===== src/rtl/visca_reply_rx.sv =====
// VISCA reply parser: frames camera replies, classifies ACK/Completion/Error/inquiry,
// and double-buffers inquiry payload. Optional inter-byte timeout: VISCA_RX_TIMEOUT_EN.
module visca_reply_rx #(
    parameter int CAM_ADDR    = 1,
    parameter int MAX_LEN     = 16,
    parameter int TIMEOUT_CYC = 1000000
) (
    input  logic       clk,
    input  logic       rst,
    input  logic [7:0] rx_data,
    input  logic       rx_valid,
    output logic       ack_stb,
    output logic       cmpl_stb,
    output logic       err_stb,
    output logic       inq_stb,
    output logic [3:0] socket,
    output logic [7:0] err_code,
    output logic [3:0] pay_len,
    input  logic [3:0] pay_addr,
    output logic [7:0] pay_data,
    output logic       drop_stb
);

    // state   | meaning
    // IDLE    | waiting for the reply header
    // BODY    | collecting packet bytes until 0xFF
    // DISCARD | skipping an oversized packet until 0xFF
    localparam logic [1:0] S_IDLE    = 2'd0;
    localparam logic [1:0] S_BODY    = 2'd1;
    localparam logic [1:0] S_DISCARD = 2'd2;

    localparam logic [7:0] HDR      = 8'(8'h80 | ((CAM_ADDR + 8) << 4));
    localparam logic [7:0] TERM     = 8'hFF;
    localparam logic [3:0] LAST_CNT = 4'(MAX_LEN - 1);

    logic [1:0] state;
    logic [3:0] count;
    logic [7:0] byte1;
    logic       bank_sel;
    logic [7:0] bank0 [16];
    logic [7:0] bank1 [16];
    logic [7:0] shadow_b2;
    logic       is_ack, is_cmpl, is_inq, is_err;
    logic       store_byte;

    // count holds bytes received so far, so the packet length with 0xFF is count+1
    always_comb begin
        is_ack  = (count == 4'd2) && (byte1[7:4] == 4'h4);
        is_cmpl = (count == 4'd2) && (byte1[7:4] == 4'h5) && (byte1[3:0] != 4'h0);
        is_inq  = (count >= 4'd2) && (byte1 == 8'h50);
        is_err  = (count == 4'd3) && (byte1[7:4] == 4'h6);
    end

    assign store_byte = rx_valid && (state == S_BODY) && (rx_data != TERM) && (count != LAST_CNT);
    assign pay_data   = bank_sel ? bank1[pay_addr] : bank0[pay_addr];
    assign shadow_b2  = bank_sel ? bank0[0] : bank1[0];

`ifdef VISCA_RX_TIMEOUT_EN
    localparam int GW = (TIMEOUT_CYC > 2) ? $clog2(TIMEOUT_CYC) : 1;
    localparam logic [GW-1:0] GAP_LAST = GW'(TIMEOUT_CYC - 1);
    logic [GW-1:0] gap;
    logic          gap_hit;

    assign gap_hit = (state != S_IDLE) && (gap == GAP_LAST);

    always_ff @(posedge clk) begin
        if (rst || rx_valid || state == S_IDLE || gap_hit) gap <= '0;
        else gap <= gap + 1'b1;
    end
`endif

    always_ff @(posedge clk) begin
        if (rst) begin
            state    <= S_IDLE;
            count    <= 4'd0;
            byte1    <= 8'h00;
            bank_sel <= 1'b0;
            ack_stb  <= 1'b0;
            cmpl_stb <= 1'b0;
            err_stb  <= 1'b0;
            inq_stb  <= 1'b0;
            drop_stb <= 1'b0;
            socket   <= 4'd0;
            err_code <= 8'h00;
            pay_len  <= 4'd0;
        end else begin
            ack_stb  <= 1'b0;
            cmpl_stb <= 1'b0;
            err_stb  <= 1'b0;
            inq_stb  <= 1'b0;
            drop_stb <= 1'b0;
            if (rx_valid) begin
                case (state)
                    S_IDLE: begin
                        if (rx_data == HDR) begin
                            state <= S_BODY;
                            count <= 4'd1;
                        end else if (rx_data != TERM) begin
                            drop_stb <= 1'b1;
                        end
                    end
                    S_BODY: begin
                        if (rx_data == TERM) begin
                            state <= S_IDLE;
                            if (is_ack) begin
                                ack_stb <= 1'b1;
                                socket  <= byte1[3:0];
                            end else if (is_cmpl) begin
                                cmpl_stb <= 1'b1;
                                socket   <= byte1[3:0];
                            end else if (is_inq) begin
                                inq_stb  <= 1'b1;
                                pay_len  <= count - 4'd2;
                                bank_sel <= ~bank_sel;
                            end else if (is_err) begin
                                err_stb  <= 1'b1;
                                socket   <= byte1[3:0];
                                err_code <= shadow_b2;
                            end else begin
                                drop_stb <= 1'b1;
                            end
                        end else if (count == LAST_CNT) begin
                            state    <= S_DISCARD;
                            drop_stb <= 1'b1;
                        end else begin
                            if (count == 4'd1) byte1 <= rx_data;
                            count <= count + 4'd1;
                        end
                    end
                    S_DISCARD: begin
                        if (rx_data == TERM) state <= S_IDLE;
                    end
                    default: state <= S_IDLE;
                endcase
            end
`ifdef VISCA_RX_TIMEOUT_EN
            else if (gap_hit) begin
                state <= S_IDLE;
                if (state == S_BODY) drop_stb <= 1'b1;
            end
`endif
        end
    end

    // payload lands in the bank not currently visible on pay_data
    always_ff @(posedge clk) begin
        if (store_byte && count >= 4'd2) begin
            if (bank_sel) bank0[count - 4'd2] <= rx_data;
            else          bank1[count - 4'd2] <= rx_data;
        end
    end

endmodule


===== config.mk =====
export PLATFORM = asap7
export DESIGN_NAME = visca_reply_rx
export DESIGN_NICKNAME = d
export VERILOG_FILES = /design/src/rtl/visca_reply_rx.sv
export SDC_FILE = /design/constraint.sdc
export NUM_CORES = 1
export LEC_CHECK = 0
export BUFFER_PORTS_ARGS = -buffer_cell BUFx2_ASAP7_75t_R
export CELL_PAD_IN_SITES_DETAIL_PLACEMENT = 1
export CELL_PAD_IN_SITES_GLOBAL_PLACEMENT = 2
export CORE_UTILIZATION = 30
export CORNER = BC
export CTS_CLUSTER_SIZE = 20
export DETAILED_ROUTE_END_ITERATION = 8
export GPL_ROUTABILITY_DRIVEN = 0
export PLACE_DENSITY_LB_ADDON = 0.15
export SKIP_CTS_REPAIR_TIMING = 1
export SYNTH_ARGS = -nofsm -noshare
export SYNTH_HDL_FRONTEND = slang
export SYNTH_SLANG_ARGS = --single-unit

===== constraint.sdc =====
# times in ps, capacitances in fF
create_clock -name clk -period 210 [get_ports clk]
set_input_delay 31.5 -clock clk [delete_from_list [all_inputs] [get_ports clk]]
set_output_delay 31.5 -clock clk [all_outputs]
set_load 1 [all_outputs]

===== asap7_excerpts/config.mk =====
# Excerpt of asap7/config.mk
# The design's config.mk overrides what is set with ?=.
export DONT_USE_CELLS          = *x1p*_ASAP7* *xp*_ASAP7*
export DONT_USE_CELLS          += SDF* ICG*
export PLACE_DENSITY ?= 0.60
export MIN_ROUTING_LAYER       ?= M2
export MIN_CLK_ROUTING_LAYER   ?= M4
export MAX_ROUTING_LAYER       ?= M7

===== asap7_excerpts/tech.lef =====
# Excerpt of asap7/lef/asap7_tech_1x_201209.lef
LAYER M2
  TYPE ROUTING ;
  DIRECTION HORIZONTAL ;
  WIDTH 0.018 ;
  PITCH 0.045 0.036 ;
END M2
LAYER M3
  TYPE ROUTING ;
  DIRECTION VERTICAL ;
  PITCH 0.036 ;
  WIDTH 0.018 ;
END M3
LAYER M4
  TYPE ROUTING ;
  DIRECTION HORIZONTAL ;
  PITCH 0.048 ;
  WIDTH 0.024 ;
END M4
LAYER M5
  TYPE ROUTING ;
  DIRECTION VERTICAL ;
  PITCH 0.048 ;
  WIDTH 0.024 ;
END M5
LAYER M6
  TYPE ROUTING ;
  DIRECTION HORIZONTAL ;
  PITCH 0.064 ;
  WIDTH 0.032 ;
END M6
LAYER M7
  TYPE ROUTING ;
  DIRECTION VERTICAL ;
  PITCH 0.064 ;
  WIDTH 0.032 ;
  TYPE ROUTING ;
  DIRECTION VERTICAL ;
END M7
# Excerpt of asap7/lef/asap7sc7p5t_28_R_1x_220121a.lef
SITE asap7sc7p5t
  CLASS CORE ;
  SIZE 0.054 BY 0.270 ;
END asap7sc7p5t

===== asap7_excerpts/setRC.tcl =====
# Excerpt of asap7/setRC.tcl
# Resistance in kohm and capacitance in fF, per um of wire. Final timing uses extracted values instead.
set_layer_rc -layer M2 -resistance 4.62311E-02 -capacitance 1.84542E-01
set_layer_rc -layer M3 -resistance 3.63251E-02 -capacitance 1.53955E-01
set_layer_rc -layer M4 -resistance 2.03083E-02 -capacitance 1.89434E-01
set_layer_rc -layer M5 -resistance 1.93005E-02 -capacitance 1.71593E-01
set_layer_rc -layer M6 -resistance 1.18619E-02 -capacitance 1.76146E-01
set_layer_rc -layer M7 -resistance 1.25311E-02 -capacitance 1.47030E-01
set_wire_rc -signal -resistance 3.23151E-02 -capacitance 1.73323E-01
set_wire_rc -clock -resistance 5.13971E-02 -capacitance 1.44549E-01

===== asap7_excerpts/cells.lib =====
/* Excerpt of the cell library that the flow read, with its values unchanged. It holds, for a
   selection of cell families, the type with the most total area after synthesis of the first run.
   It also covers part of the worst setup path after synthesis of the first run. Some of that path's
   arcs have their delay table, with only the index points near the path's slews and loads. The
   other tables are samples, cut to their first index points. All files have the units and
   conditions of the first. Other cells, attributes and tables are omitted. */
/* asap7/lib/NLDM/asap7sc7p5t_AO_RVT_FF_nldm_211120.lib.gz */
library (asap7sc7p5t_AO_RVT_FF_nldm_211120) {
  delay_model : table_lookup;
  capacitive_load_unit (1,ff);
  leakage_power_unit : "1pW";
  time_unit : "1ps";
  voltage_unit : "1V";
  nom_temperature : 0;
  nom_voltage : 0.77;
  operating_conditions (PVT_0P77V_0C) {
    process : 1;
    temperature : 0;
    voltage : 0.77;
  }
  power_lut_template (power_template_7x7_x1) {
    variable_1 : input_transition_time;
    variable_2 : total_output_net_capacitance;
  }
  cell (AOI21x1_ASAP7_75t_R) {
    area : 0.11664;
    leakage_power () {
      value : 80.7926;
    }
    pin (Y) {
      direction : output;
      function : "(!A1 * !B) + (!A2 * !B)";
      max_capacitance : 23.04;
      internal_power () {
        related_pin : "B";
        when : "(!A1 * !A2)";
        rise_power (power_template_7x7_x1) {
          index_1 ("5, 10");
          index_2 ("0.36, 0.72, 1.44");
          values ( \
            "0.3248, 0.329582, 0.334552", \
            "0.319334, 0.321987, 0.326667" \
          );
        }
      }
    }
    pin (A1) {
      direction : input;
      capacitance : 1.23979;
    }
    pin (A2) {
      direction : input;
      capacitance : 1.08977;
    }
    pin (B) {
      direction : input;
      capacitance : 1.24162;
    }
  }
}
/* asap7/lib/NLDM/asap7sc7p5t_INVBUF_RVT_FF_nldm_220122.lib.gz */
library (asap7sc7p5t_INVBUF_RVT_FF_nldm_211120) {
  lu_table_template (delay_template_7x7_x1) {
    variable_1 : input_net_transition;
    variable_2 : total_output_net_capacitance;
  }
  cell (BUFx3_ASAP7_75t_R) {
    area : 0.08748;
    pin (Y) {
      direction : output;
      function : "A";
      max_capacitance : 92.16;
      timing () {
        related_pin : "A";
        timing_sense : positive_unate;
        timing_type : combinational;
        cell_rise (delay_template_7x7_x1) {
          index_1 ("10, 20");
          index_2 ("2.88, 5.76, 11.52");
          values ( \
            "14.7776, 17.6644, 22.9715", \
            "17.495, 20.3944, 25.6585" \
          );
        }
      }
    }
    pin (A) {
      direction : input;
      capacitance : 0.693513;
    }
  }
  cell (INVx1_ASAP7_75t_R) {
    area : 0.04374;
    pin (Y) {
      direction : output;
      function : "!A";
      max_capacitance : 46.08;
      timing () {
        related_pin : "A";
        timing_sense : negative_unate;
        timing_type : combinational;
        cell_rise (delay_template_7x7_x1) {
          index_1 ("10, 20, 40, 80");
          index_2 ("1.44, 2.88, 5.76, 11.52");
          values ( \
            "8.77241, 12.5882, 20.1878, 35.2695", \
            "11.5546, 16.0743, 23.6779, 38.7117", \
            "15.3862, 21.4407, 30.6086, 45.8807", \
            "20.7902, 28.861, 41.2033, 59.6935" \
          );
        }
      }
    }
    pin (A) {
      direction : input;
      capacitance : 0.683716;
    }
  }
}
/* asap7/lib/NLDM/asap7sc7p5t_OA_RVT_FF_nldm_211120.lib.gz */
library (asap7sc7p5t_OA_RVT_FF_nldm_211120) {
  lu_table_template (delay_template_7x7_x1) {
    variable_1 : input_net_transition;
    variable_2 : total_output_net_capacitance;
  }
  cell (OA211x2_ASAP7_75t_R) {
    area : 0.11664;
    leakage_power () {
      value : 109.87;
    }
    pin (Y) {
      direction : output;
      function : "(A1 * B * C) + (A2 * B * C)";
      max_capacitance : 92.16;
    }
    pin (A1) {
      direction : input;
      capacitance : 0.541166;
    }
    pin (A2) {
      direction : input;
      capacitance : 0.570419;
    }
    pin (B) {
      direction : input;
      capacitance : 0.437017;
    }
    pin (C) {
      direction : input;
      capacitance : 0.447261;
    }
  }
  cell (OA21x2_ASAP7_75t_R) {
    area : 0.10206;
    pin (Y) {
      direction : output;
      function : "(A1 * B) + (A2 * B)";
      max_capacitance : 92.16;
      timing () {
        related_pin : "A2";
        timing_sense : positive_unate;
        timing_type : combinational;
        cell_rise (delay_template_7x7_x1) {
          index_1 ("5, 10, 20");
          index_2 ("1.44, 2.88");
          values ( \
            "15.2143, 17.7537", \
            "16.5926, 19.1316", \
            "19.3188, 21.8512" \
          );
        }
      }
    }
    pin (A1) {
      direction : input;
      capacitance : 0.618357;
    }
    pin (A2) {
      direction : input;
      capacitance : 0.64849;
    }
    pin (B) {
      direction : input;
      capacitance : 0.636321;
    }
  }
}
/* asap7/lib/NLDM/asap7sc7p5t_SIMPLE_RVT_FF_nldm_211120.lib.gz */
library (asap7sc7p5t_SIMPLE_RVT_FF_nldm_250407) {
  lu_table_template (delay_template_7x7) {
    variable_1 : input_net_transition;
    variable_2 : total_output_net_capacitance;
  }
  cell (AND2x4_ASAP7_75t_R) {
    area : 0.1458;
    pin (Y) {
      direction : output;
      function : "(A * B)";
      max_capacitance : 184.32;
      timing () {
        related_pin : "A";
        timing_sense : positive_unate;
        timing_type : combinational;
        cell_rise (delay_template_7x7) {
          index_1 ("5, 10, 20, 40");
          index_2 ("2.88, 5.76, 11.52");
          values ( \
            "14.1591, 16.6576, 20.9702", \
            "15.1338, 17.6328, 21.9474", \
            "16.8354, 19.3491, 23.6948", \
            "19.2631, 21.8257, 26.2379" \
          );
        }
      }
    }
    pin (A) {
      direction : input;
      capacitance : 1.12829;
    }
    pin (B) {
      direction : input;
      capacitance : 1.0873;
    }
  }
  cell (AND3x1_ASAP7_75t_R) {
    area : 0.08748;
    cell_leakage_power : 64.4823;
    leakage_power () {
      value : 64.4823;
    }
    pin (Y) {
      direction : output;
      function : "(A * B * C)";
      max_capacitance : 46.08;
    }
    pin (A) {
      direction : input;
      capacitance : 0.653322;
    }
    pin (B) {
      direction : input;
      capacitance : 0.612447;
    }
    pin (C) {
      direction : input;
      capacitance : 0.645417;
    }
  }
  cell (AND4x1_ASAP7_75t_R) {
    area : 0.10206;
    pin (Y) {
      direction : output;
      function : "(A * B * C * D)";
      max_capacitance : 46.08;
      timing () {
        related_pin : "B";
        timing_sense : positive_unate;
        timing_type : combinational;
        cell_rise (delay_template_7x7) {
          index_1 ("20, 40");
          index_2 ("0.72, 1.44");
          values ( \
            "23.2168, 26.0965", \
            "26.3191, 29.2817" \
          );
        }
      }
      timing () {
        related_pin : "D";
        timing_sense : positive_unate;
        timing_type : combinational;
        cell_rise (delay_template_7x7) {
          index_1 ("10, 20, 40");
          index_2 ("0.72, 1.44");
          values ( \
            "22.1376, 25.022", \
            "23.1777, 26.0617", \
            "24.6138, 27.5692" \
          );
        }
      }
    }
    pin (A) {
      direction : input;
      capacitance : 0.65759;
    }
    pin (B) {
      direction : input;
      capacitance : 0.613859;
    }
    pin (C) {
      direction : input;
      capacitance : 0.612111;
    }
    pin (D) {
      direction : input;
      capacitance : 0.630056;
    }
  }
  cell (NAND2x1_ASAP7_75t_R) {
    area : 0.08748;
    cell_leakage_power : 73.0228;
    leakage_power () {
      value : 73.0228;
    }
    pin (Y) {
      direction : output;
      function : "(!A) + (!B)";
      max_capacitance : 46.08;
    }
    pin (A) {
      direction : input;
      capacitance : 1.07898;
    }
    pin (B) {
      direction : input;
      capacitance : 1.08055;
    }
  }
}
/* asap7/lib/NLDM/asap7sc7p5t_SEQ_RVT_FF_nldm_220123.lib */
library (asap7sc7p5t_SEQ_RVT_FF_nldm_220123) {
  lu_table_template (delay_template_7x7) {
    variable_1 : input_net_transition;
    variable_2 : total_output_net_capacitance;
  }
  power_lut_template (passive_power_template_7x1) {
    variable_1 : input_transition_time;
  }
  cell (DFFHQNx1_ASAP7_75t_R) {
    area : 0.2916;
    leakage_power () {
      value : 150.698;
    }
    pin (QN) {
      direction : output;
      function : "IQN";
      max_capacitance : 46.08;
      timing () {
        related_pin : "CLK";
        timing_sense : non_unate;
        timing_type : rising_edge;
        cell_fall (delay_template_7x7) {
          index_1 ("5, 10");
          index_2 ("2.88, 5.76");
          values ( \
            "41.5655, 50.4255", \
            "43.095, 51.954" \
          );
        }
      }
    }
    pin (CLK) {
      direction : input;
      capacitance : 0.52201;
      internal_power () {
        when : "(!D * !QN)";
        fall_power (passive_power_template_7x1) {
          index_1 ("5, 10");
          values ( \
            "0.729938, 0.724046" \
          );
        }
      }
    }
    pin (D) {
      direction : input;
      capacitance : 0.62135;
    }
    ff (IQN,IQNN) {
      clocked_on : "CLK";
      next_state : "!D";
    }
  }
}

### Word-level counts from Yosys, hierarchy flattened

Memory sizes are Yosys's and may differ from the RTL's.
Index checks and enable logic that the tools add are counted.

| cells by class | value |
|---|---|
| reductions and logical operators | 24 |
| equal/unequal tests | 20 |
| $add $sub $neg | 2 |
| bitwise gates (word level) | 8 |
| mux-type cells | 34 |
| magnitude comparators | 1 |

Operators by type and width:

| cell | number |
|---|---|
| 2-to-1 mux 4 bit | 7 |
| 2-to-1 mux 1 bit | 18 |
| == test 8 bit, second input constant | 2 |
| 2-to-1 mux 8 bit | 2 |
| AND reduction 5 bit | 3 |
| == test 4 x 3 -> 1 bit, second input constant | 3 |
| logical AND 1 bit | 9 |
| == test 4 x 2 -> 1 bit, second input constant | 2 |
| == test 8 x 7 -> 1 bit, second input constant | 1 |
| 2-to-1 mux 2 bit | 4 |
| != test 2 bit, second input constant | 4 |
| != test 8 bit, second input constant | 1 |
| NOT 1 bit | 8 |
| case mux 4 bit (2 select lines) | 1 |
| AND reduction 7 bit | 1 |
| OR reduction 7 bit | 1 |
| case mux 2 bit (3 select lines) | 1 |
| AND reduction 6 bit | 1 |
| OR reduction 6 bit | 1 |
| OR reduction 5 bit | 1 |
| adder 4 x 1 -> 4 bit, second input constant | 1 |
| == test 4 x 1 -> 1 bit, second input constant | 1 |
| == test 4 bit, second input constant | 1 |
| >= comparator 4 x 2 -> 1 bit, second input constant | 1 |
| other kinds (14) | 14 |

| word-level totals | value |
|---|---|
| memories kept | 2 |
| input port bits | 15 |
| output and inout port bits | 29 |
| RAM bits | 256 |
| flip-flop bits (word level) | 36 |

Memory list:

| name | words | bits a word | rd ports | clocked after memory_dff | write ports | RTL line | RTL |
|---|---|---|---|---|---|---|---|
| bank0 | 16 | 8 | 2 | 0 | 1 | 40 | `logic [7:0] bank0 [16];` |
| bank1 | 16 | 8 | 2 | 0 | 1 | 41 | `logic [7:0] bank1 [16];` |

### Depth between registers and ports, before layout

Gate-level depths: netlist of the first run.

| depth | value |
|---|---|
| depth in word-level cells | 8 |
| gate-level depth with buffers | 8 |
| gate-level depth less buffers | 5 |

### Worst setup path before layout of the first run

OpenSTA, ideal clock, no wires.

| path | value |
|---|---|
| path type | register to register |
| start point | reg state[0] |
| end point | mem bank1[5][4] |
| slack | -11.3 ps |
| path buffers | 3 |
| data required time | 195.0 ps |
| period minus slack after synthesis | 221.3 ps |
| arrival | 206.3 ps |
| cell stages (with the launch flop) | 9 |
| path through | DFFHQNx1 > INVx1 > AND4x1 > BUFx3 > AND4x1 > BUFx3 > BUFx4f > AND2x4 > OA21x2 |

| between the ends | value |
|---|---|
| longest elaborated chain between the ends | 7 |

RTL lines:

| element | RTL line | RTL |
|---|---|---|
| from (decl) | 36 | `logic [1:0] state;` |
| from (signal assigned) | 74 | `state <= S_IDLE;` |
| from (signal assigned) | 96 | `state <= S_BODY;` |
| from (signal assigned) | 104 | `state <= S_IDLE;` |
| == test 2 x 1 -> 1 bit | 54 | `assign store_byte = rx_valid && (state == S_BODY) && (rx_data != TERM) && (count != LAST_CNT);` |
| logical AND 1 bit (3 in series) | 54 |  |
| logical AND 1 bit | 147 | `if (store_byte && count >= 4'd2) begin` |
| 2-to-1 mux 1 bit | 147 |  |
| 2-to-1 mux 1 bit (implied by the code) | 149 | `else bank1[count - 4'd2] <= rx_data;` |
| to (decl) | 41 |  |

Every way passes these cells.

### Cells and area after synthesis of the first run, for the excerpt's cell types

Instances and area:

| library cell | number | area (µm²) |
|---|---|---|
| DFFHQNx1 | 244 | 71.150 |
| AOI21x1 | 144 | 16.796 |
| OA211x2 | 101 | 11.781 |
| AND3x1 | 120 | 10.498 |
| NAND2x1 | 110 | 9.623 |
| OA21x2 | 61 | 6.226 |
| INVx1 | 127 | 5.555 |
| BUFx3 | 17 | 1.487 |
| AND4x1 | 10 | 1.021 |
| AND2x4 | 3 | 0.437 |
| other types (25) | 438 | 42.734 |
| all cells | 1375 | 177.307 |

### Slew, load and delay along the worst setup path after synthesis of the first run

OpenSTA, ideal clock, no wires.

| launch | value |
|---|---|
| path type | register to register |
| clock arrival at the launching flip-flop | 0.0 ps |

Arc by arc:

| library cell | pins | edges | input transition (ps) | fanout | output load (fF) | cell delay (ps) | output arrival (ps) |
|---|---|---|---|---|---|---|---|
| DFFHQNx1 | CLK to QN | rise to fall | 0.0 | 5 | 3.43 | 41.7 | 41.7 |
| INVx1 | A to Y | fall to rise | 27.3 | 6 | 5.13 | 24.4 | 66.1 |
| AND4x1 | B to Y | rise to rise | 35.2 | 1 | 0.69 | 25.5 | 91.6 |
| BUFx3 | A to Y | rise to rise | 10.7 | 10 | 7.98 | 19.9 | 111.5 |
| AND4x1 | D to Y | rise to rise | 19.0 | 1 | 0.69 | 23.0 | 134.5 |
| BUFx3 | A to Y | rise to rise | 10.7 | 6 | 6.10 | 18.2 | 152.6 |
| BUFx4f | A to Y | rise to rise | 15.3 | 10 | 7.16 | 18.6 | 171.2 |
| AND2x4 | A to Y | rise to rise | 14.0 | 8 | 6.51 | 18.9 | 190.1 |
| OA21x2 | A2 to Y | rise to rise | 13.9 | 1 | 0.62 | 16.2 | 206.3 |

| end of the path | value |
|---|---|
| arrival | 206.3 ps |
| data required time | 195.0 ps |
| slack | -11.3 ps |

==> flow_metrics.env, run 1 <==
export IMPL_core_area_um2=582.6
export IMPL_grt_overflow=0
export IMPL_crit_fanout=2
export IMPL_finClkSkew_ps=5.103
export IMPL_grt_max_degree=25
export IMPL_final_period_utilization_pct=125.4
export IMPL_maxSlewHeadroom_pct=79.48
export IMPL_track_usage_pct=9.132
export IMPL_worstSetupPathType="flip-flop to output pin"
export IMPL_cts_tree="built"
export IMPL_cp_start_kind="flip-flop"
export IMPL_end_kind="output pin"
export IMPL_drv_slew=0
export IMPL_nNetsFinal=1596
export IMPL_stdcell_count=1766
export IMPL_switching_share_pct=23.80
export IMPL_min_path_type="input port to flip-flop"
export IMPL_yosys_warnings=3
export IMPL_synth_top_area_cell="DFFHQNx1"
export IMPL_yosys_top_cells_area="DFFHQNx1, AOI21x1, OA211x2, AO21x1, AND3x1"
export IMPL_required_ps=179
export IMPL_post_dp_hpwl_mm=3.964
export IMPL_hold_violations=0
export IMPL_totalWireLength_mm=5.584
export IMPL_yosysTopAreaCellShare_pct=40.13
export IMPL_cts_sinks=244
export IMPL_status="finished with violations"
export IMPL_power_density_nw_per_um2=16450
export IMPL_fin_hold_ws_ps=3.043
export IMPL_fillers=3356
export IMPL_netlist_area_um2=177.3
export IMPL_ys_ff_latch=244
export IMPL_die_area_um2=692.2
export IMPL_grt_pass1_vias=12080
export IMPL_grt_pass1_wl_mm=7.676
export IMPL_syn_num_nets=1390
export IMPL_synthFlopType="DFFHQNx1"
export IMPL_cp_arrival_ps=232
export IMPL_crit_chain="NAND2x1 -> OA211x2 -> OR3x1 -> AO33x2 -> AO21x1 -> BUFx2"
export IMPL_dp_cells=1667
export IMPL_antennaDiodeCount=0
export IMPL_layout_min_cycle_time_ps=263.3
export IMPL_worstMarginPinSlew_ps=65.65
export IMPL_drt_first_iter_violations=233
export IMPL_violations="negative setup slack"
export IMPL_seqPwrFrac_pct=49.6
export IMPL_tns_ps=-894.2
export IMPL_intPower_mw=2.683
export IMPL_max_stage_delay_ps=42
export IMPL_synth_avg_cell_area_um2=0.1290
export IMPL_wl_per_cell_um=3.162
export IMPL_netlist_instances=1375
export IMPL_finalSetupViolCount=135
export IMPL_drv_cap=0
export IMPL_synth_common_cells="DFFHQNx1, AOI21x1, INVx1"
export IMPL_yosysSeqAreaShare_pct=40.13
export IMPL_io_pins=44
export IMPL_row_count=89
export IMPL_drc=0
export IMPL_cts_root_buf="BUFx8"
export IMPL_die_w_um=26.31
export IMPL_setup_ws_ps=-53.33
export IMPL_viasPerCell=7.648
export IMPL_area_growth_pct=20.71
export IMPL_place_area_um2=195.6
export IMPL_vias=13510
export IMPL_preCtsSetupSlack_ps=-32.64
export IMPL_cts_made_buffers=17
export IMPL_synth_cell_types=35
export IMPL_port_buffers=43
export IMPL_finalPower_mw=3.521
export IMPL_crit_family="compound AO/OA/AOI/OAI gates"
export IMPL_p_switching_mw=0.8379
export IMPL_slowest_stage="DFFHQNx1"
export IMPL_cts_max_path_buffers=3
export IMPL_drtPass1Iterations=4
export IMPL_yosysMostFrequentCell="DFFHQNx1"
export IMPL_die_y_um=26.31
export IMPL_combPwrFrac_pct=7.9
export IMPL_cts_max_level=1
export IMPL_final_util_pct=36.73
export IMPL_fin_area_um2=214.0
export IMPL_rsz0062_at_grt="yes"
export IMPL_synthArstFlopShare_pct=0
export IMPL_fmax_mhz=3798
export IMPL_clkPwrFrac_pct=42.5
export IMPL_drive_gt1_share_pct=39.29
export IMPL_clock_latency_ps=67
export IMPL_cts_reportedPaths_clkPinSlew_ps=19
export IMPL_critPathBufInv=1
export IMPL_ant_nets=0
export IMPL_ir_drop_v=0.005305
export IMPL_start_util_pct=30.43
export IMPL_p_leak_nw=163.3
-- worst reg2reg max path: cells and delay by family, from the launching register on --
kind                   cells  stage delay, ps
flip-flops                 1              44
AND/OR/NAND/NOR            4             103
AO/OA/AOI/OAI              1              12
buffers and inverters      3              55
-- layout by cell type (no fill, tap or decap), types with 61 or more instances in the layout --
cell type / count
BUFx6f: 84
INVx1: 121
AO21x1: 124
BUFx3: 169
OA211x2: 101
NAND2x1: 91
AND3x1: 120
OA21x2: 61
AOI21x1: 144
DFFHQNx1: 243
-- metal layers --
metal / global-route usage, % / wire, um
M2: 22.28 / 2455
M3: 19.52 / 2812
M4: 1.267 / 254
M5: 0.8406 / 61
M6: 0 / 0
M7: 0 / 0
-- final cells by class --
class,instances,area (um^2),share of cell area (%)
multi-input combinational,892,94.10,43.97
inverter,127,5.642,2.636
timing repair buffer,299,31.42,14.68
clock inverter,1,0.3791,0.1771
sequential,244,71.17,33.25
tap,178,5.190,2.425
clock buffer,25,6.124,2.861
-- cell families after synthesis --
family / count (synthesis) / synth area share [%]
AOI/OAI and AO/OA: 483 / 30.07
xor gates and xnor gates: 1 / 0.09045
buffers and inverters: 240 / 8.297
DFF: 244 / 40.13
and+or+nand+nor: 407 / 21.41
-- state kept, by name, summed over array words and instances (netlist names) --
| register | count |
|---|---|
| cmpl_stb | 1 |
| ack_stb | 1 |
| socket | 4 |
| err_code | 8 |
| bank_sel | 1 |
| pay_len | 4 |
| count | 4 |
| byte1 | 8 |
| drop_stb | 1 |
| state | 2 |
| err_stb | 1 |
| bank0 | 104 |
| inq_stb | 1 |
| bank1 | 104 |
-- power by group through the flow --
stage	Combinational, mW	Sequential [mW]	Clock (mW)
4_1_cts	0.277	1.75	1.51
5_1_grt	0.290	1.75	1.56
6_report	0.278	1.75	1.49
3_3_place_gp	0.277	1.81	0
2_1_floorplan	0.177	1.81	0
3_5_place_dp	0.277	1.81	0
-- path summary, 6_finish.rpt --
path	from	endpoint	slack (ps)	cells past startpoint
setup reg to reg	count[1]	bank0[5][6]	-13	8
hold reg to reg	bank1[9][0]	bank1[9][0]	35	1
hold / removal	rx_data[7]	bank0[5][7]	3	3
setup / recovery	bank1[1][1]	pay_data[1]	-53	6
Note: power is estimated with default switching activity, not from simulation.
==> run 2, diff against run 1 <==
--- a/config.mk
+++ b/config.mk
@@ -8,12 +8,13 @@
 export BUFFER_PORTS_ARGS = -buffer_cell BUFx2_ASAP7_75t_R
 export CELL_PAD_IN_SITES_DETAIL_PLACEMENT = 1
 export CELL_PAD_IN_SITES_GLOBAL_PLACEMENT = 2
-export CORE_UTILIZATION = 30
+export CORE_UTILIZATION = 38
 export CORNER = BC
 export CTS_CLUSTER_SIZE = 20
 export DETAILED_ROUTE_END_ITERATION = 8
 export GPL_ROUTABILITY_DRIVEN = 0
 export PLACE_DENSITY_LB_ADDON = 0.15
+export SETUP_SLACK_MARGIN = 50.0
 export SKIP_CTS_REPAIR_TIMING = 1
 export SYNTH_ARGS = -nofsm -noshare
 export SYNTH_HDL_FRONTEND = slang
==> run 2 against run 1 <==
Net effect: the run still ends with negative setup slack unresolved; sequential power is essentially flat; critical path type unchanged; core utilization rose by 9.9 points; register-to-register slack worse by 7 ps.
==> flow_metrics.env, run 2 (synthesized netlist as in run 1, its figures left out) <==
export IMPL_ant_nets=0
export IMPL_largestRegisters="bank0 x104, bank1 x104"
export IMPL_multi_input_area_um2=95.11
export IMPL_required_ps=179
export IMPL_critPathLaunch="bank_sel"
export IMPL_cp_arrival_ps=230
export IMPL_port_buffers=43
export IMPL_power_density_nw_per_um2=16150
export IMPL_setup_ws_ps=-51.41
export IMPL_timing_rr_end="bank1[8][1]"
export IMPL_hold_violations=0
export IMPL_layout_commonest_cell="DFFHQNx1"
export IMPL_drv_slew=0
export IMPL_dr_wl_m3_mm=2.594
export IMPL_clock_latency_ps=66
export IMPL_end_kind="output pin"
export IMPL_min_path_type="input port to flip-flop"
export IMPL_antennaDiodeCount=0
export IMPL_place_area_um2=193.2
export IMPL_violations="negative setup slack"
export IMPL_p_leak_nw=167.3
export IMPL_r2r_setup_slack_ps=-20
export IMPL_r2r_start="count[2]"
export IMPL_cts_made_buffers=16
export IMPL_layout_area_seq_um2=71.18
export IMPL_ir_drop_v=0.01213
export IMPL_finClkSkew_ps=6.573
export IMPL_row_count=79
export IMPL_die_area_um2=557.0
export IMPL_cp_start_kind="flip-flop"
export IMPL_drtPass1Iterations=4
export IMPL_area_growth_pct=20.98
export IMPL_cts_root_buf="BUFx8"
export IMPL_fin_area_um2=214.5
export IMPL_cts_max_level=1
export IMPL_nNetsFinal=1588
export IMPL_cts_reportedPaths_clkPinSlew_ps=13
export IMPL_wl_m2_mm=2.334
export IMPL_die_y_um=23.60
export IMPL_min_delay_start="rx_valid"
export IMPL_io_pins=44
export IMPL_fillers=2912
export IMPL_totalWireLength_mm=5.454
export IMPL_stdcell_count=1740
export IMPL_drt_first_iter_violations=250
export IMPL_maxSlewHeadroom_pct=75.88
export IMPL_final_period_utilization_pct=124.5
export IMPL_layout_min_cycle_time_ps=261.4
export IMPL_drc=0
export IMPL_grt_max_degree=31
export IMPL_worstMarginPinSlew_ps=77.17
export IMPL_status="finished with violations"
export IMPL_reg2reg_depth=10
export IMPL_grt_pass1_vias=11650
export IMPL_finalPower_mw=3.464
export IMPL_die_w_um=23.60
export IMPL_most_common_layout_cells="DFFHQNx1, BUFx3, AOI21x1, AO21x1, INVx1"
export IMPL_cts_sinks=244
export IMPL_fmax_mhz=3825
export IMPL_dp_cells=1616
export IMPL_rsz0062_at_grt="yes"
export IMPL_worstSetupPathType="flip-flop to output pin"
export IMPL_dr_wl_m4_um=409
export IMPL_vias=13960
export IMPL_drv_cap=0
export IMPL_crit_end="pay_data[1]"
export IMPL_start_util_pct=38.58
export IMPL_viasPerCell=8.022
export IMPL_grt_overflow=0
export IMPL_wl_per_cell_um=3.134
export IMPL_post_dp_hpwl_mm=3.727
export IMPL_core_area_um2=459.6
export IMPL_drive_gt1_share_pct=40.01
export IMPL_crit_fanout=21
export IMPL_grt_pass1_wl_mm=7.449
export IMPL_cts_max_path_buffers=3
export IMPL_finalSetupViolCount=202
export IMPL_cts_tree="built"
export IMPL_preCtsSetupSlack_ps=-26.97
export IMPL_track_usage_pct=10.90
run 2: critical path: stages (launching register included):
cell and delay, ps:
DFFHQNx2 49, BUFx12f 20, AND2x4 22, AO33x2 30
AO21x1 19, BUFx3 14
run 2: worst min path at each step:
stage                     cells past startpoint      endpoint
final                                         4      drop_stb
after global routing                          4      drop_stb
after CTS                                     3   err_code[2]
after detailed placement                      1  bank0[12][3]
after global placement                        1  bank0[12][3]
after floorplan                               1   bank1[2][7]
run 2: routing by layer:
layer	vias to the layer above	share of wire, %	GRT usage, %
M1	5162	-	-
M2	8077	43	28.05
M3	646	48	21.77
M4	73	7.5	1.664
M5	0	2.1	1.401
M6	0	0	0
M7	-	0	0
run 2: report_power, final:
part | internal [mW] | switching, mW
Clock | 0.794 | 0.651
Sequential | 1.75 | 0.000201
Combinational | 0.115 | 0.154
Total | 2.66 | 0.806
run 2: stage by stage:
| stage | TNS (ps) | hold WS (ps) | utilization, % |
|---|---|---|---|
| after CTS | -822.8 | -5.946 | 43.38 |
| after global placement | -836.5 | 35.00 | 42.05 |
| after detailed placement | -868.7 | 35.23 | 42.05 |
| after floorplan | -20.56 | 34.11 | - |
| after global routing | -3114 | 0.5768 | 46.67 |
| final | -2183 | 0.2590 | 46.67 |
run 2: area by class of cell:
cell class | instances | area share [%]
clock buffer | 27 | 2.868
tap | 158 | 2.148
sequential | 244 | 33.18
inverter | 127 | 2.671
timing repair buffer | 292 | 14.79
multi-input combinational | 892 | 44.34
==> run 3, diff against run 2 <==
--- a/config.mk
+++ b/config.mk
@@ -13,6 +13,7 @@
 export CTS_CLUSTER_SIZE = 20
 export DETAILED_ROUTE_END_ITERATION = 8
 export GPL_ROUTABILITY_DRIVEN = 0
+export GPL_TIMING_DRIVEN = 0
 export PLACE_DENSITY_LB_ADDON = 0.15
 export SETUP_SLACK_MARGIN = 50.0
 export SKIP_CTS_REPAIR_TIMING = 1
==> run 3 against run 2 <==
Net effect: the flow still finishes with violations (negative setup slack); clock skew fell by 1.1 ps; sequential power is essentially flat; sequential cell count unchanged; sequential share of layout area fell by 0.10 points; total power increased by 0.69%; cell count is 0.52% lower; worst setup slack got worse by 5.4 ps; count of clock-buffer cells in the layout fell by 1; first-iteration DRC count rose by 30%; critical path type unchanged.
==> flow_metrics.env, run 3 (synthesized netlist as in run 1, its figures left out) <==
export IMPL_layout_min_cycle_time_ps=266.8
export IMPL_max_stage_delay_ps=50
export IMPL_clock_latency_ps=66
export IMPL_reg2reg_depth=9
export IMPL_min_delay_start="rx_valid"
export IMPL_setup_ws_ps=-56.79
export IMPL_drc=0
export IMPL_maxSlewHeadroom_pct=76.95
export IMPL_grt_pass1_vias=11810
export IMPL_drt_first_iter_violations=325
export IMPL_track_usage_pct=12.00
export IMPL_cts_sinks=244
export IMPL_grt_overflow=0
export IMPL_slowest_stage="DFFHQNx1"
export IMPL_p_switching_mw=0.8400
export IMPL_most_common_layout_cells="DFFHQNx1, AOI21x1, AO21x1, INVx1, AND3x1"
export IMPL_worstSetupPathType="flip-flop to output pin"
export IMPL_crit_chain="NAND2x2 -> OA211x2 -> OR3x1 -> AO33x2 -> AO21x1 -> BUFx3"
export IMPL_cp_start_kind="flip-flop"
export IMPL_drtPass1Iterations=4
export IMPL_largestRegisters="bank0 x104, bank1 x104"
export IMPL_end_kind="output pin"
export IMPL_min_path_cells=4
export IMPL_rsz0062_at_grt="yes"
export IMPL_switching_share_pct=24.08
export IMPL_finClkSkew_ps=5.458
export IMPL_area_growth_pct=21.40
export IMPL_ant_nets=0
export IMPL_die_y_um=23.60
export IMPL_cts_max_level=1
export IMPL_vias=14610
export IMPL_power_density_nw_per_um2=16210
export IMPL_totalWireLength_mm=6.208
export IMPL_wl_per_cell_um=3.586
export IMPL_antennaDiodeCount=0
export IMPL_preCtsSetupSlack_ps=-31.45
export IMPL_fmax_mhz=3748
export IMPL_final_period_utilization_pct=127.0
export IMPL_hold_violations=0
export IMPL_nNetsFinal=1580
export IMPL_seqPwrFrac_pct=50.1
export IMPL_cts_max_path_buffers=3
export IMPL_cp_arrival_ps=235
export IMPL_clkPwrFrac_pct=41.5
export IMPL_post_dp_hpwl_mm=4.120
export IMPL_die_area_um2=557.0
export IMPL_drv_slew=0
export IMPL_cts_reportedPaths_clkPinSlew_ps=15
export IMPL_finalSetupViolCount=217
export IMPL_min_path_type="input port to flip-flop"
export IMPL_cts_root_buf="BUFx8"
export IMPL_worstMarginPinSlew_ps=73.76
export IMPL_drv_cap=0
export IMPL_layout_commonest_cell="DFFHQNx1"
export IMPL_min_delay_worst_endpoint="state[0]"
export IMPL_start_util_pct=38.58
export IMPL_combPwrFrac_pct=8.4
export IMPL_ir_drop_v=0.009424
export IMPL_row_count=79
export IMPL_status="finished with violations"
export IMPL_io_pins=44
export IMPL_intPower_mw=2.648
export IMPL_final_util_pct=46.84
export IMPL_required_ps=179
export IMPL_violations="negative setup slack"
export IMPL_core_area_um2=459.6
export IMPL_cts_tree="built"
export IMPL_port_buffers=36
export IMPL_viasPerCell=8.441
export IMPL_cts_made_buffers=16
export IMPL_grt_max_degree=21
export IMPL_p_leak_nw=166.5
export IMPL_grt_pass1_wl_mm=7.959
export IMPL_drive_gt1_share_pct=39.67
export IMPL_crit_fanout=2
export IMPL_r2r_start="count[3]"
export IMPL_r2r_setup_slack_ps=-26
export IMPL_timing_rr_end="bank0[1][7]"
export IMPL_die_w_um=23.60
-- run 3: per-layer routing --
layer  GRT usage, %  routed length [um]
M3            24.08                2966
M5            1.897                 139
M2            29.95                2569
M6                0                   1
M4            2.343                 530
M7                0                   0
-- run 3: through the flow --
| step | total power, mW | hold WS [ps] | std cells | setup TNS, ps | instance area [um^2] |
|---|---|---|---|---|---|
| final | 3.488 | 3.809 | 1731 | -3360 | 215.2 |
| after global routing | 3.542 | 0.7120 | 1731 | -3867 | 215.2 |
| after CTS | 3.477 | -16.65 | 1595 | -3782 | 195.1 |
| after detailed placement | 2.086 | 35.16 | 1569 | -4115 | 189.1 |
| after global placement | 2.086 | 35.03 | 1569 | -4118 | 189.1 |
| after floorplan | 2.007 | 34.11 | 1375 | -20.56 | 181.8 |
-- run 3: critical path: cells and delay by family (launching register included) --
family | cells | cell delay, ps
compound gates | 3 | 74
flops | 1 | 50
simple gates | 2 | 29
buf+inv | 1 | 14
-- run 3: worst max path at each step --
| stage | start | end | slack (ps) | cells past startpoint |
|---|---|---|---|---|
| 3_3_place_gp | rx_data[2] | bank0[11][2] | -32 | 7 |
| 5_1_grt | bank_sel | pay_data[0] | -61 | 6 |
| 6_report | bank1[5][1] | pay_data[1] | -57 | 6 |
| 4_1_cts | bank_sel | pay_data[0] | -86 | 6 |
| 3_5_place_dp | rx_data[2] | bank0[11][2] | -31 | 7 |
| 2_1_floorplan | count[2] | bank1[5][4] | -2 | 8 |
-- run 3: layout make-up --
type,instances,area [um^2]
timing repair buffer,169,17.23
fill,2848,244.3
multi-input combinational,894,95.12
sequential,244,71.21
inverter,127,5.745
tap,158,4.607
buffer,113,15.28
clock buffer,26,6.051
-- run 3: power by group through the flow --
| stage | Sequential (mW) | Combinational, mW | Clock [mW] |
|---|---|---|---|
| 6_report | 1.75 | 0.293 | 1.45 |
| 5_1_grt | 1.75 | 0.299 | 1.50 |
| 4_1_cts | 1.75 | 0.278 | 1.45 |
| 3_5_place_dp | 1.81 | 0.277 | 0 |
| 3_3_place_gp | 1.81 | 0.278 | 0 |
| 2_1_floorplan | 1.81 | 0.198 | 0 |
